File: config.mk
export PLATFORM = asap7
export DESIGN_NAME = debug_controller
export DESIGN_NICKNAME = d
export VERILOG_FILES = /design/src/rtl/debug_controller_pkg.sv /design/src/rtl/debug_controller_bp_match.sv /design/src/rtl/debug_controller.sv
export SDC_FILE = /design/constraint.sdc
export NUM_CORES = 1
export LEC_CHECK = 0
export BUFFER_PORTS_ARGS = -buffer_cell BUFx3_ASAP7_75t_R
export CAP_MARGIN = 30
export CORE_MARGIN = 1.5
export CORE_UTILIZATION = 57
export CORNER = TC
export CTS_CLUSTER_SIZE = 25
export DETAILED_ROUTE_END_ITERATION = 7
export GPL_ROUTABILITY_DRIVEN = 0
export GPL_TIMING_DRIVEN = 1
export PLACE_DENSITY = 0.95
export SLEW_MARGIN = 5
export SYNTH_ARGS = -nofsm -noshare
export SYNTH_HDL_FRONTEND = slang
export SYNTH_HIERARCHICAL = 1
export SYNTH_MINIMUM_KEEP_SIZE = 0
export SYNTH_SLANG_ARGS = --single-unit
File: constraint.sdc
# times in ps, capacitances in fF
create_clock -name clk -period 530 [get_ports clk]
set_input_delay 106 -clock clk [delete_from_list [all_inputs] [get_ports clk]]
set_output_delay 106 -clock clk [all_outputs]
set_load 10 [all_outputs]
File: src/rtl/debug_controller_pkg.sv
// Shared definitions for the debug run-control unit: FSM state encodings,
// stop-cause codes, the default halt opcode and a width helper for the
// breakpoint index.
package debug_controller_pkg;

  typedef enum logic [1:0] {
    ST_STOPPED = 2'd0,
    ST_RUN     = 2'd1,
    ST_STEP    = 2'd2
  } state_e;

  // Codes 5..7 are reserved and never produced.
  typedef enum logic [2:0] {
    CAUSE_RESET  = 3'd0,
    CAUSE_HALTOP = 3'd1,
    CAUSE_BP     = 3'd2,
    CAUSE_EXT    = 3'd3,
    CAUSE_STEP   = 3'd4
  } cause_e;

  localparam logic [4:0] DEFAULT_HALT_OPCODE = 5'b11111;

  // Index width for n breakpoint slots; a single slot still gets one bit.
  function automatic int idx_width(input int n);
    return (n > 1) ? $clog2(n) : 1;
  endfunction

endpackage

File: src/rtl/debug_controller_bp_match.sv
// Breakpoint comparator array. Compares the current PC against every enabled
// slot and reports whether any matched plus the lowest matching slot index.
module debug_controller_bp_match
  import debug_controller_pkg::*;
#(
  parameter int ADDR_W = 8,
  parameter int NUM_BP = 2,
  localparam int IDX_W = idx_width(NUM_BP)
) (
  input  logic [ADDR_W-1:0]        pc,
  input  logic [NUM_BP*ADDR_W-1:0] bp_addr,
  input  logic [NUM_BP-1:0]        bp_en,
  output logic                     hit,
  output logic [IDX_W-1:0]         idx
);

  // Scan from the highest slot down so the lowest matching slot is the last
  // one written and therefore wins.
  always_comb begin
    hit = 1'b0;
    idx = '0;
    for (int i = NUM_BP - 1; i >= 0; i--) begin
      if (bp_en[i] && (pc == bp_addr[i*ADDR_W +: ADDR_W])) begin
        hit = 1'b1;
        idx = IDX_W'(i);
      end
    end
  end

endmodule

File: src/rtl/debug_controller.sv
// Run-control unit for the MIPS8 core. Gates the PC write-enable and supports
// free run, N-instruction step, external halt, halt-opcode stop and address
// breakpoints. Reports the stop cause and a saturating retired count.
module debug_controller
  import debug_controller_pkg::*;
#(
  parameter int                  OPCODE_W    = 5,
  parameter logic [OPCODE_W-1:0] HALT_OPCODE = DEFAULT_HALT_OPCODE,
  parameter int                  ADDR_W      = 8,
  parameter int                  NUM_BP      = 2,
  parameter int                  STEP_W      = 8,
  localparam int                 IDX_W       = idx_width(NUM_BP)
) (
  input  logic                     clk,
  input  logic                     reset,
  input  logic                     start,
  input  logic                     step_req,
  input  logic [STEP_W-1:0]        step_count,
  input  logic                     halt_req,
  input  logic [OPCODE_W-1:0]      opcode,
  input  logic [ADDR_W-1:0]        pc,
  input  logic [NUM_BP*ADDR_W-1:0] bp_addr,
  input  logic [NUM_BP-1:0]        bp_en,
  output logic                     pc_enabled,
  output logic                     stopped,
  output logic [2:0]               halt_cause,
  output logic [IDX_W-1:0]         bp_hit_idx,
  output logic [STEP_W-1:0]        retired
);

  state_e              state_q, state_d;
  logic [STEP_W-1:0]   remaining_q, remaining_d;
  logic                bp_mask_q, bp_mask_d;
  logic [STEP_W-1:0]   retired_q, retired_d;
  cause_e              cause_q, cause_d;
  logic [IDX_W-1:0]    idx_q, idx_d;

  logic                bp_hit;
  logic [IDX_W-1:0]    bp_idx;
  logic                active;
  logic                stop_ext;
  logic                stop_op;
  logic                stop_bp;
  logic                stop_cond;
  cause_e              stop_cause;
  logic [STEP_W-1:0]   step_load;

  function automatic logic [STEP_W-1:0] sat_inc(input logic [STEP_W-1:0] v);
    return (&v) ? v : v + 1'b1;
  endfunction

  debug_controller_bp_match #(
    .ADDR_W (ADDR_W),
    .NUM_BP (NUM_BP)
  ) u_bp_match (
    .pc      (pc),
    .bp_addr (bp_addr),
    .bp_en   (bp_en),
    .hit     (bp_hit),
    .idx     (bp_idx)
  );

  // Stop detection and PC gating; only meaningful while executing.
  always_comb begin
    active     = (state_q != ST_STOPPED);
    stop_ext   = halt_req;
    stop_op    = (opcode == HALT_OPCODE);
    stop_bp    = bp_hit && !bp_mask_q;
    stop_cond  = active && (stop_ext || stop_op || stop_bp);
    pc_enabled = active && !stop_cond;
    stop_cause = CAUSE_BP;
    if (stop_ext) begin
      stop_cause = CAUSE_EXT;
    end else if (stop_op) begin
      stop_cause = CAUSE_HALTOP;
    end
    step_load  = (step_count == '0) ? STEP_W'(1) : step_count;
  end

  // Next-state logic for the FSM, step counter, breakpoint mask, retired
  // counter and the latched stop cause / breakpoint slot.
  always_comb begin
    state_d     = state_q;
    remaining_d = remaining_q;
    bp_mask_d   = bp_mask_q;
    retired_d   = retired_q;
    cause_d     = cause_q;
    idx_d       = idx_q;

    unique case (state_q)
      ST_STOPPED: begin
        // Entering execution masks the breakpoint at the resume PC for one
        // cycle so a breakpoint stop can be stepped past.
        if (start) begin
          state_d   = ST_RUN;
          retired_d = '0;
          bp_mask_d = 1'b1;
        end else if (step_req) begin
          state_d     = ST_STEP;
          remaining_d = step_load;
          retired_d   = '0;
          bp_mask_d   = 1'b1;
        end
      end

      ST_RUN, ST_STEP: begin
        bp_mask_d = 1'b0;
        if (pc_enabled) begin
          retired_d = sat_inc(retired_q);
        end
        if (stop_cond) begin
          state_d = ST_STOPPED;
          cause_d = stop_cause;
          if (stop_cause == CAUSE_BP) begin
            idx_d = bp_idx;
          end
        end else if (state_q == ST_STEP) begin
          remaining_d = remaining_q - 1'b1;
          if (remaining_q == STEP_W'(1)) begin
            state_d = ST_STOPPED;
            cause_d = CAUSE_STEP;
          end
        end
      end

      default: begin
        state_d = ST_STOPPED;
      end
    endcase
  end

  // State registers with synchronous active-high reset.
  always_ff @(posedge clk) begin
    if (reset) begin
      state_q     <= ST_STOPPED;
      remaining_q <= '0;
      bp_mask_q   <= 1'b0;
      retired_q   <= '0;
      cause_q     <= CAUSE_RESET;
      idx_q       <= '0;
    end else begin
      state_q     <= state_d;
      remaining_q <= remaining_d;
      bp_mask_q   <= bp_mask_d;
      retired_q   <= retired_d;
      cause_q     <= cause_d;
      idx_q       <= idx_d;
    end
  end

  assign stopped    = (state_q == ST_STOPPED);
  assign halt_cause = cause_q;
  assign bp_hit_idx = idx_q;
  assign retired    = retired_q;

endmodule
==> reports/metrics.cfg, run 1 <==
[grt]
grt_max_degree=18
grt_pass1_vias=1999
overflow=0
grtUsageTotal=0.0778
grt_pass1_wl_um=915

[clock_tree]
postCtsSetupBuffers=0
clock-root-buffer=BUFx2
post_cts_resized=0
clk_latency_ps=50
cts_htree_levels=1
cts_buffers=3
clk_pin_slew_ps=41
ctsHoldBuffers=0
cts.sinks=23
cts_tree=built
cts_buffer_depth=2

[synthesis]
synth.top_cell.area_share=0.269
synth.top_cells.by_count=26 x INVx1, 23 x DFFHQNx1, 12 x AO21x1, 12 x NAND2x1
yosysSeqAreaShare=0.269
synth_comb_area_leader=simple AND/OR/NAND/NOR gates
syn_nets=246
synth_xor_area_frac=0.103
syn_avg_cell_area_um2=0.123
synth_flop_cell=DFFHQNx1
synth_fa_ha_area_frac=0
synth_compound_area_frac=0.255
synth-simple-area-share=0.286
syn-cell-area_um2=24.9
ys_top_cells_by_area=DFFHQNx1 27%, XOR2x2 6.4%, AOI21x1 4.7%
synth_most_common_cell=INVx1
async_flop_share=0
synth_cells=202
synth_largest_area_cell=DFFHQNx1
yosys_warnings=33
yosys_register_bits=23
yosysUniqueCellTypes=36

[route]
drt_wl_total_um=566
wl_m2_um=194
num_vias=2031
dr.pass1.iters=4
drt-initial-drc-count=20
viasPerCell=6.73
dr_wl_m3_um=263
ant_nets=0
wl_per_cell_um=1.87
route.detailed.drc=0
route.m4.wl_um=73
top_layer_used=M5

[worst_setup_path]
critPathMaxStageDelay_ps=45
critical_path_buf_inv_count=2
required_ps=424
crit_arrival_ps=353
crit_path_end_kind=output pin
cp_top_family=simple AND/OR/NAND/NOR gates
crit_slowest_cell=OR4x1
critPathLaunchType=input port
crit_chain=BUFx3, XOR2x2, OR4x1, OR4x1, OAI21x1, AND2x2, NOR3x1, AND2x2, BUFx3
crit_type=in -> out
cp_max_fo=4

[timing]
max_freq_ghz=2.18
setup_tns_ps=0
min_period_ps=459
rsz0062_at_grt=no
tightest_slew_ps=119
drv_slew=0
post-route-period-util=0.866
setup_ws_ps=71.1
worst_clock_skew_ps=4.48
slew_headroom=0.628
setup_viol=0
finalHoldViolCount=0

[die]
die_w_um=9.62
start_util=0.584
core-area_um2=42.7
rows=24
die-area_um2=92.4
io_pins=58
dieHeight_um=9.62

[placed_design]
dpl.hpwl_um=460
place_ws_ps=73.9
io_buffers=57

[power_and_ir_drop]
p_leak_nw=26.9
powerDensity_nw_per_um2=4750
ir_drop_uv=1130

[finish]
utilization=0.720
seqCellArea_um2=6.71
multi_input_area_um2=16.1
layout-drive-gt1-share=0.445
fillCellCount=218
antenna_cells=0
nNetsFinal=299
area_growth_pct=23.1

[worst_hold_path]
min_path_type=reg -> reg

[job]
timing.max_cap.violations=0

[outcome]
outcome=complete, no violations

-- cell type report --
type	instances	share of cell area
clock buffers	4	0.0138
inverters	26	0.0370
multi-input cells	144	0.523
flip-flops and latches	23	0.218
well taps	48	0.0456
repair buffers	57	0.162
-- flip-flops by register name, indices dropped and copies added (netlist names) --
register	cells
bp_mask_q	1
remaining_q	8
halt_cause	3
bp_hit_idx	1
state_q	2
retired	8
-- worst register-to-register path: stages (launching register included) --
cell,delay [ps]
DFFHQNx1,102
OR2x2,43
NAND2x1,42
OR4x2,62
AO21x1,24
AOI21x1,12
-- metal layers --
metal  vias to the layer above  global-route usage
M1                         814                   -
M2                        1052               0.161
M3                         133               0.149
M4                          32              0.0431
M5                           0              0.0268
M6                           0                   0
M7                           -                   0
-- path summary, 6_finish.rpt --
path / startpoint / to / slack (ps) / depth (start not counted)
max: pc[0] / pc_enabled / 71 / 9
min: halt_cause[2] / halt_cause[2] / 58 / 1
max reg2reg: state_q[0] / retired[1] / 232 / 5
min reg2reg: halt_cause[2] / halt_cause[2] / 58 / 1
-- cells by family after synthesis --
group                  after synthesis
AND/OR/NAND/NOR                     73
AO/OA/AOI/OAI                       55
buffers and inverters               35
flip-flops                          23
XOR/XNOR                            16
-- through the flow --
stage,hold slack [ps],power (W),instances,area [um^2]
2_1_floorplan,55.5,0.000106,202,24.9
3_3_place_gp,59.5,0.000116,298,30.3
3_5_place_dp,58.0,0.000117,298,30.3
4_1_cts,58.5,0.000146,302,30.7
5_1_grt,61.1,0.000150,302,30.7
6_report,58.4,0.000146,302,30.7
-- cell usage in the layout, fill, tap and decap left out, types with 2 or more instances in the layout --
master,Yosys,routed
AO32x2,2,2
OR3x1,7,7
AO32x1,7,7
BUFx2,3,3
AO22x1,2,2
AND3x2,2,2
AND3x1,8,8
INVx1,26,26
OA211x2,3,3
DFFHQNx1,23,23
XNOR2x2,6,6
AND4x1,2,2
AOI21x1,10,10
AO21x1,12,12
XOR2x2,10,10
OR4x1,9,9
AND5x1,2,2
OAI21x1,7,7
OA21x2,6,6
OR2x2,10,10
BUFx3,1,57
NAND2x1,12,12
NOR2x1,7,7
AND2x2,7,7
AOI211x1,3,3
-- power by group --
part / total [W] / internal [W] / switching (W)
Sequential: 0.0000595 / 0.0000556 / 0.00000396
Combinational: 0.0000559 / 0.0000270 / 0.0000288
Clock: 0.0000304 / 0.0000138 / 0.0000167
Total: 0.000146 / 0.0000963 / 0.0000495
(Power assumes the default switching activity.)
==> run 2, diff against run 1 <==
ABC_AREA = 1   (was not set)
CELL_PAD_IN_SITES_DETAIL_PLACEMENT = 1   (was not set)
CELL_PAD_IN_SITES_GLOBAL_PLACEMENT = 1   (was not set)
CORE_UTILIZATION = 45   (was 57)
==> reports/metrics.cfg, run 2 <==
[die]
core-area_um2=63.0  ; was 42.7 um^2
die-area_um2=123  ; was 92.4 um^2
dieHeight_um=11.1  ; was 9.62 um
io_pins=58  ; unchanged
rows=29  ; was 24
die_w_um=11.1  ; was 9.62 um
start_util=0.465  ; was 0.584

[synthesis]
yosys_warnings=33  ; unchanged
syn-cell-area_um2=29.3  ; was 24.9 um^2
synth_largest_area_cell=DFFHQNx1  ; unchanged
synth_flop_cell=DFFHQNx1  ; unchanged
yosysSeqAreaShare=0.229  ; was 0.269
yosysUniqueCellTypes=32  ; was 36
synth_fa_ha_area_frac=0  ; unchanged
async_flop_share=0  ; unchanged
synth.top_cell.area_share=0.229  ; was 0.269
yosys_register_bits=23  ; unchanged
syn_avg_cell_area_um2=0.120  ; was 0.123 um^2
synth_compound_area_frac=0.218  ; was 0.255
synth_comb_area_leader=simple AND/OR/NAND/NOR gates  ; unchanged
synth_cells=244  ; was 202
synth-simple-area-share=0.372  ; was 0.286
synth.top_cells.by_count=32 x NAND2x1, 29 x INVx1, 26 x AOI21x1  ; was 26 x INVx1, 23 x DFFHQNx1, 12 x AO21x1, 12 x NAND2x1
ys_top_cells_by_area=DFFHQNx1 23%, AOI21x1 10%, NAND2x1 9.5%  ; was DFFHQNx1 27%, XOR2x2 6.4%, AOI21x1 4.7%
synth_xor_area_frac=0.112  ; was 0.103
syn_nets=288  ; was 246
synth_most_common_cell=NAND2x1  ; was INVx1

[job]
timing.max_cap.violations=0  ; unchanged

[timing]
worst_clock_skew_ps=3.74  ; was 4.48 ps
finalHoldViolCount=0  ; unchanged
tightest_slew_ps=125  ; was 119 ps
slew_headroom=0.608  ; was 0.628
drv_slew=0  ; unchanged
rsz0062_at_grt=no  ; unchanged
min_period_ps=439  ; was 459 ps
setup_tns_ps=0  ; unchanged
setup_ws_ps=91.3  ; was 71.1 ps
post-route-period-util=0.828  ; was 0.866
setup_viol=0  ; unchanged
max_freq_ghz=2.28  ; was 2.18 GHz

[power_and_ir_drop]
ir_drop_uv=1060  ; was 1130 uV
powerDensity_nw_per_um2=4230  ; was 4750 nW/um^2
p_leak_nw=30.9  ; was 26.9 nW

[finish]
nNetsFinal=345  ; was 299
area_growth_pct=22.8  ; was 23.1%
fillCellCount=487  ; was 218
mostFrequentLayoutCells=57 x BUFx3, 32 x NAND2x1, 29 x INVx1  ; was 57 x BUFx3, 26 x INVx1, 23 x DFFHQNx1
layout-drive-gt1-share=0.387  ; was 0.445
antenna_cells=0  ; unchanged
final_common_cell=BUFx3  ; unchanged
final_cell_count_no_fill=358  ; was 302

[clock_tree]
ctsHoldBuffers=0  ; unchanged
cts.sinks=23  ; unchanged
postCtsSetupBuffers=0  ; unchanged
clock-root-buffer=BUFx2  ; unchanged
clk_pin_slew_ps=42  ; was 41 ps
cts_tree=built  ; unchanged
cts_htree_levels=1  ; unchanged
post_cts_resized=0  ; unchanged
cts_buffer_depth=2  ; unchanged
clk_latency_ps=49  ; was 50 ps
cts_buffers=3  ; unchanged

[worst_setup_path]
r2r-start=state_q[1]  ; was state_q[0]
r2r_cells=6  ; was 5
cp_max_fo=3  ; was 4
crit_chain=BUFx3, XOR2x2, NOR2x2, NAND2x2, INVx2, NAND2x2, NAND2x2, AND2x2, INVx1, NAND2x2, NOR2x1, BUFx3  ; was BUFx3, XOR2x2, OR4x1, OR4x1, OAI21x1, AND2x2, NOR3x1, AND2x2, BUFx3
required_ps=424  ; about the same
cp-startpoint=pc[2]  ; was pc[0]
crit_path_frequent_cell=NAND2x2
crit_type=in -> out  ; unchanged
critPathLaunchType=input port  ; unchanged
crit_arrival_ps=333  ; was 353 ps
critPathMaxStageDelay_ps=36  ; was 45 ps
crit_path_end_kind=output pin  ; unchanged
crit_slowest_cell=XOR2x2  ; was OR4x1

[grt]
overflow=0  ; unchanged
grt_pass1_vias=2170  ; was 1999
grtUsageTotal=0.0634  ; was 0.0778
grt_pass1_wl_um=1020  ; was 915 um
grt_max_degree=21  ; was 18

[outcome]
outcome=complete, no violations  ; unchanged

[worst_hold_path]
min_path_type=reg -> reg  ; unchanged
min_delay_path_depth=1  ; unchanged
worstHoldStart=halt_cause[2]  ; unchanged

[placed_design]
io_buffers=57  ; unchanged
place_ws_ps=90.2  ; was 73.9 ps
dpl.hpwl_um=523  ; was 460 um
dp_cells=354  ; was 298

[route]
viasPerCell=5.90  ; was 6.73
drt-initial-drc-count=28  ; was 20
wl_per_cell_um=1.71  ; was 1.87 um
route.detailed.drc=0  ; unchanged
drt_wl_total_um=613  ; was 566 um
dr.pass1.iters=3  ; was 4
num_vias=2111  ; was 2031
ant_nets=0  ; unchanged

-- run 2: worst paths after layout --
check	end	slack (ps)
setup reg to reg	remaining_q[3]	197
hold / removal	halt_cause[2]	59
hold reg to reg	halt_cause[2]	59
setup / recovery	pc_enabled	91
-- run 2: stage by stage --
step | util | cell area, um^2 | hold WS (ps) | total power (W)
2_1_floorplan | - | 29.3 | 57.7 | 0.000111
3_3_place_gp | 0.565 | 35.6 | 60.3 | 0.000124
3_5_place_dp | 0.565 | 35.6 | 60.1 | 0.000125
4_1_cts | 0.571 | 36.0 | 59.7 | 0.000153
5_1_grt | 0.571 | 36.0 | 61.2 | 0.000157
6_report | 0.571 | 36.0 | 59.3 | 0.000152
-- run 2: cell families (layout without fill, tap and decap cells) --
kind of cell           Yosys count  after routing
flip-flops                      23             23
buffers and inverters           38             94
AO/OA/AOI/OAI                   58             58
XOR/XNOR                        20             20
AND/OR/NAND/NOR                105            105
-- run 2: area by class of cell --
class | count | area [um^2] | share of cell area
Sequential cell | 23 | 6.71 | 0.186
Multi-Input combinational cell | 183 | 20.6 | 0.573
Inverter | 33 | 1.57 | 0.0437
Tap cell | 58 | 1.69 | 0.0470
Timing Repair Buffer | 57 | 4.99 | 0.139
Clock buffer | 4 | 0.423 | 0.0117
-- run 2: layer usage --
layer / track usage / vias up / wire (um)
M4: 0.0349 / 25 / 70
M7: 0 / - / 0
M6: 0 / 0 / 0
M5: 0.0199 / 0 / 28
M3: 0.124 / 92 / 284
M2: 0.130 / 1118 / 230
M1: - / 876 / -
-- run 2: power by group --
| group | switching [W] | leakage (nW) | internal, W |
|---|---|---|---|
| combinational | 0.0000374 | 25.3 | 0.0000266 |
| sequential | 0.00000308 | 5.10 | 0.0000552 |
| clock | 0.0000163 | 0.512 | 0.0000138 |
| total | 0.0000567 | 30.9 | 0.0000956 |
-- run 2: critical path, delay by kind of cell --
kind	cells	cell delay [ps]
xor+xnor	1	36
buf+inv	4	84
simple gates	7	104
==> run 3, diff against run 2 <==
ABC_AREA = 0   (was 1)
CORE_UTILIZATION = 36   (was 45)
PLACE_DENSITY = 0.88   (was 0.95)
clock period = 390 ps   (was 530 ps; I/O delays follow)
==> reports/metrics.cfg, run 3 (synthesis gave the netlist of run 1 again) <==
[die]
core-area_um2=66.9  ; was 63.0 um^2
die_w_um=11.3  ; was 11.1 um
rows=30  ; was 29
die-area_um2=128  ; was 123 um^2
dieHeight_um=11.3  ; was 11.1 um
io_pins=58  ; unchanged
start_util=0.373  ; was 0.465

[finish]
fillCellCount=475  ; was 487
nNetsFinal=305  ; was 345
multi_input_area_um2=16.1  ; was 20.6 um^2
layout-drive-gt1-share=0.458  ; was 0.387
antenna_cells=0  ; unchanged
area_growth_pct=26.9  ; was 22.8%
final_common_cell=BUFx3  ; unchanged
mostFrequentLayoutCells=62 x BUFx3, 26 x INVx1, 23 x DFFHQNx1  ; was 57 x BUFx3, 32 x NAND2x1, 29 x INVx1
seqCellArea_um2=6.71  ; unchanged

[worst_hold_path]
min_path_type=in -> reg  ; was reg -> reg

[grt]
grt_pass1_wl_um=957  ; was 1020 um
grt_max_degree=18  ; was 21
grtUsageTotal=0.0587  ; was 0.0634
grt_pass1_vias=2109  ; was 2170
overflow=0  ; unchanged

[timing]
max_freq_ghz=2.62
rsz0062_at_grt=no  ; unchanged
post-route-period-util=0.979
finalHoldViolCount=0  ; unchanged
tightest_slew_ps=118  ; was 125 ps
slew_headroom=0.632  ; was 0.608
setup_viol=0  ; unchanged
drv_slew=0  ; unchanged
setup_ws_ps=8.38  ; was 91.3 ps
worst_clock_skew_ps=6.74  ; was 3.74 ps
setup_tns_ps=0  ; unchanged
min_period_ps=382

[worst_setup_path]
crit_arrival_ps=304  ; was 333 ps
crit_chain=BUFx3, XOR2x2, OR4x1, OR4x1, OAI21x1, AND2x2, NOR3x1, AND2x2, BUFx6f  ; was BUFx3, XOR2x2, NOR2x2, NAND2x2, INVx2, NAND2x2, NAND2x2, AND2x2, INVx1, NAND2x2, NOR2x1, BUFx3
crit_path_end_kind=output pin  ; unchanged
critPathMaxStageDelay_ps=40  ; was 36 ps
critPathLaunchType=input port  ; unchanged
cp_max_fo=4  ; was 3
crit_slowest_cell=OR4x1  ; was XOR2x2
reg2reg_slack_ps=97  ; was 197 ps
crit_type=in -> out  ; unchanged
required_ps=312  ; was 424 ps

[clock_tree]
clock-root-buffer=BUFx2  ; unchanged
clk_latency_ps=52  ; was 49 ps
cts.sinks=23  ; unchanged
postCtsSetupBuffers=0  ; unchanged
cts_tree=built  ; unchanged
cts_buffers=3  ; unchanged
ctsHoldBuffers=0  ; unchanged
cts_buffer_depth=2  ; unchanged
clk_pin_slew_ps=47  ; was 42 ps
cts_htree_levels=1  ; unchanged

[route]
drt_wl_total_um=618  ; was 613 um
ant_nets=0  ; unchanged
viasPerCell=6.41  ; was 5.90
num_vias=2051  ; was 2111
wl_per_cell_um=1.93  ; was 1.71 um
drt-initial-drc-count=29  ; was 28
dr.pass1.iters=4  ; was 3
route.detailed.drc=0  ; unchanged

[placed_design]
dpl.hpwl_um=516  ; was 523 um
place_ws_ps=-4.85  ; was 90.2 ps
io_buffers=57  ; unchanged

[power_and_ir_drop]
p_leak_nw=27.9  ; was 30.9 nW
ir_drop_uv=2390  ; was 1060 uV
finalPower_w=0.000201  ; was 0.000152 W
powerDensity_nw_per_um2=6330  ; was 4230 nW/um^2

[outcome]
outcome=complete, no violations  ; unchanged

[job]
timing.max_cap.violations=0  ; unchanged

run 3: worst max-delay path: cells and delay by family:
family / cells / cell delay (ps)
xor gates and xnor gates: 1 / 26
buffers and inverters: 2 / 38
and+or+nand+nor: 5 / 149
AOI/OAI and AO/OA: 1 / 10
run 3: path summary, 6_finish.rpt:
kind / from / to / depth (start not counted)
hold reg to reg: halt_cause[2] / halt_cause[2] / 1
setup reg to reg: state_q[0] / retired[1] / 5
setup / recovery: pc[0] / pc_enabled / 9
hold / removal: reset / retired[6] / 2
run 3: what timing repair did:
action / in CTS / in global routing
resized for setup: 1 / 1
setup endpoints to repair: 1 / 1
pin swaps: 1 / 1
run 3: stage by stage:
stage          instances  hold WS (ps)  instance area, um^2   util
2_1_floorplan        202          55.5                 24.9      -
3_3_place_gp         316          58.1                 31.2  0.466
3_5_place_dp         316          59.2                 31.2  0.466
4_1_cts              320          52.6                 31.6  0.473
5_1_grt              320          52.3                 31.7  0.473
6_report             320          51.7                 31.7  0.473
run 3: report_power, final:
part / switching (W) / internal, W / total, W
clock: 0.0000236 / 0.0000187 / 0.0000424
combinational: 0.0000392 / 0.0000381 / 0.0000773
sequential: 0.00000533 / 0.0000755 / 0.0000808
total: 0.0000682 / 0.000132 / 0.000201
run 3: per-layer routing:
layer,global-route usage,vias to the layer above,routed length (um)
M2,0.113,1079,224
M7,0,-,0
M4,0.0361,25,72
M1,-,826,-
M5,0.0215,0,32
M3,0.116,121,288
M6,0,0,0
run 3: area by class of cell:
type	count	share of cell area
sequential	23	0.212
inverter	26	0.0359
multi-input combinational	144	0.508
tap	60	0.0553
clock buffer	4	0.0134
timing repair buffer	63	0.176
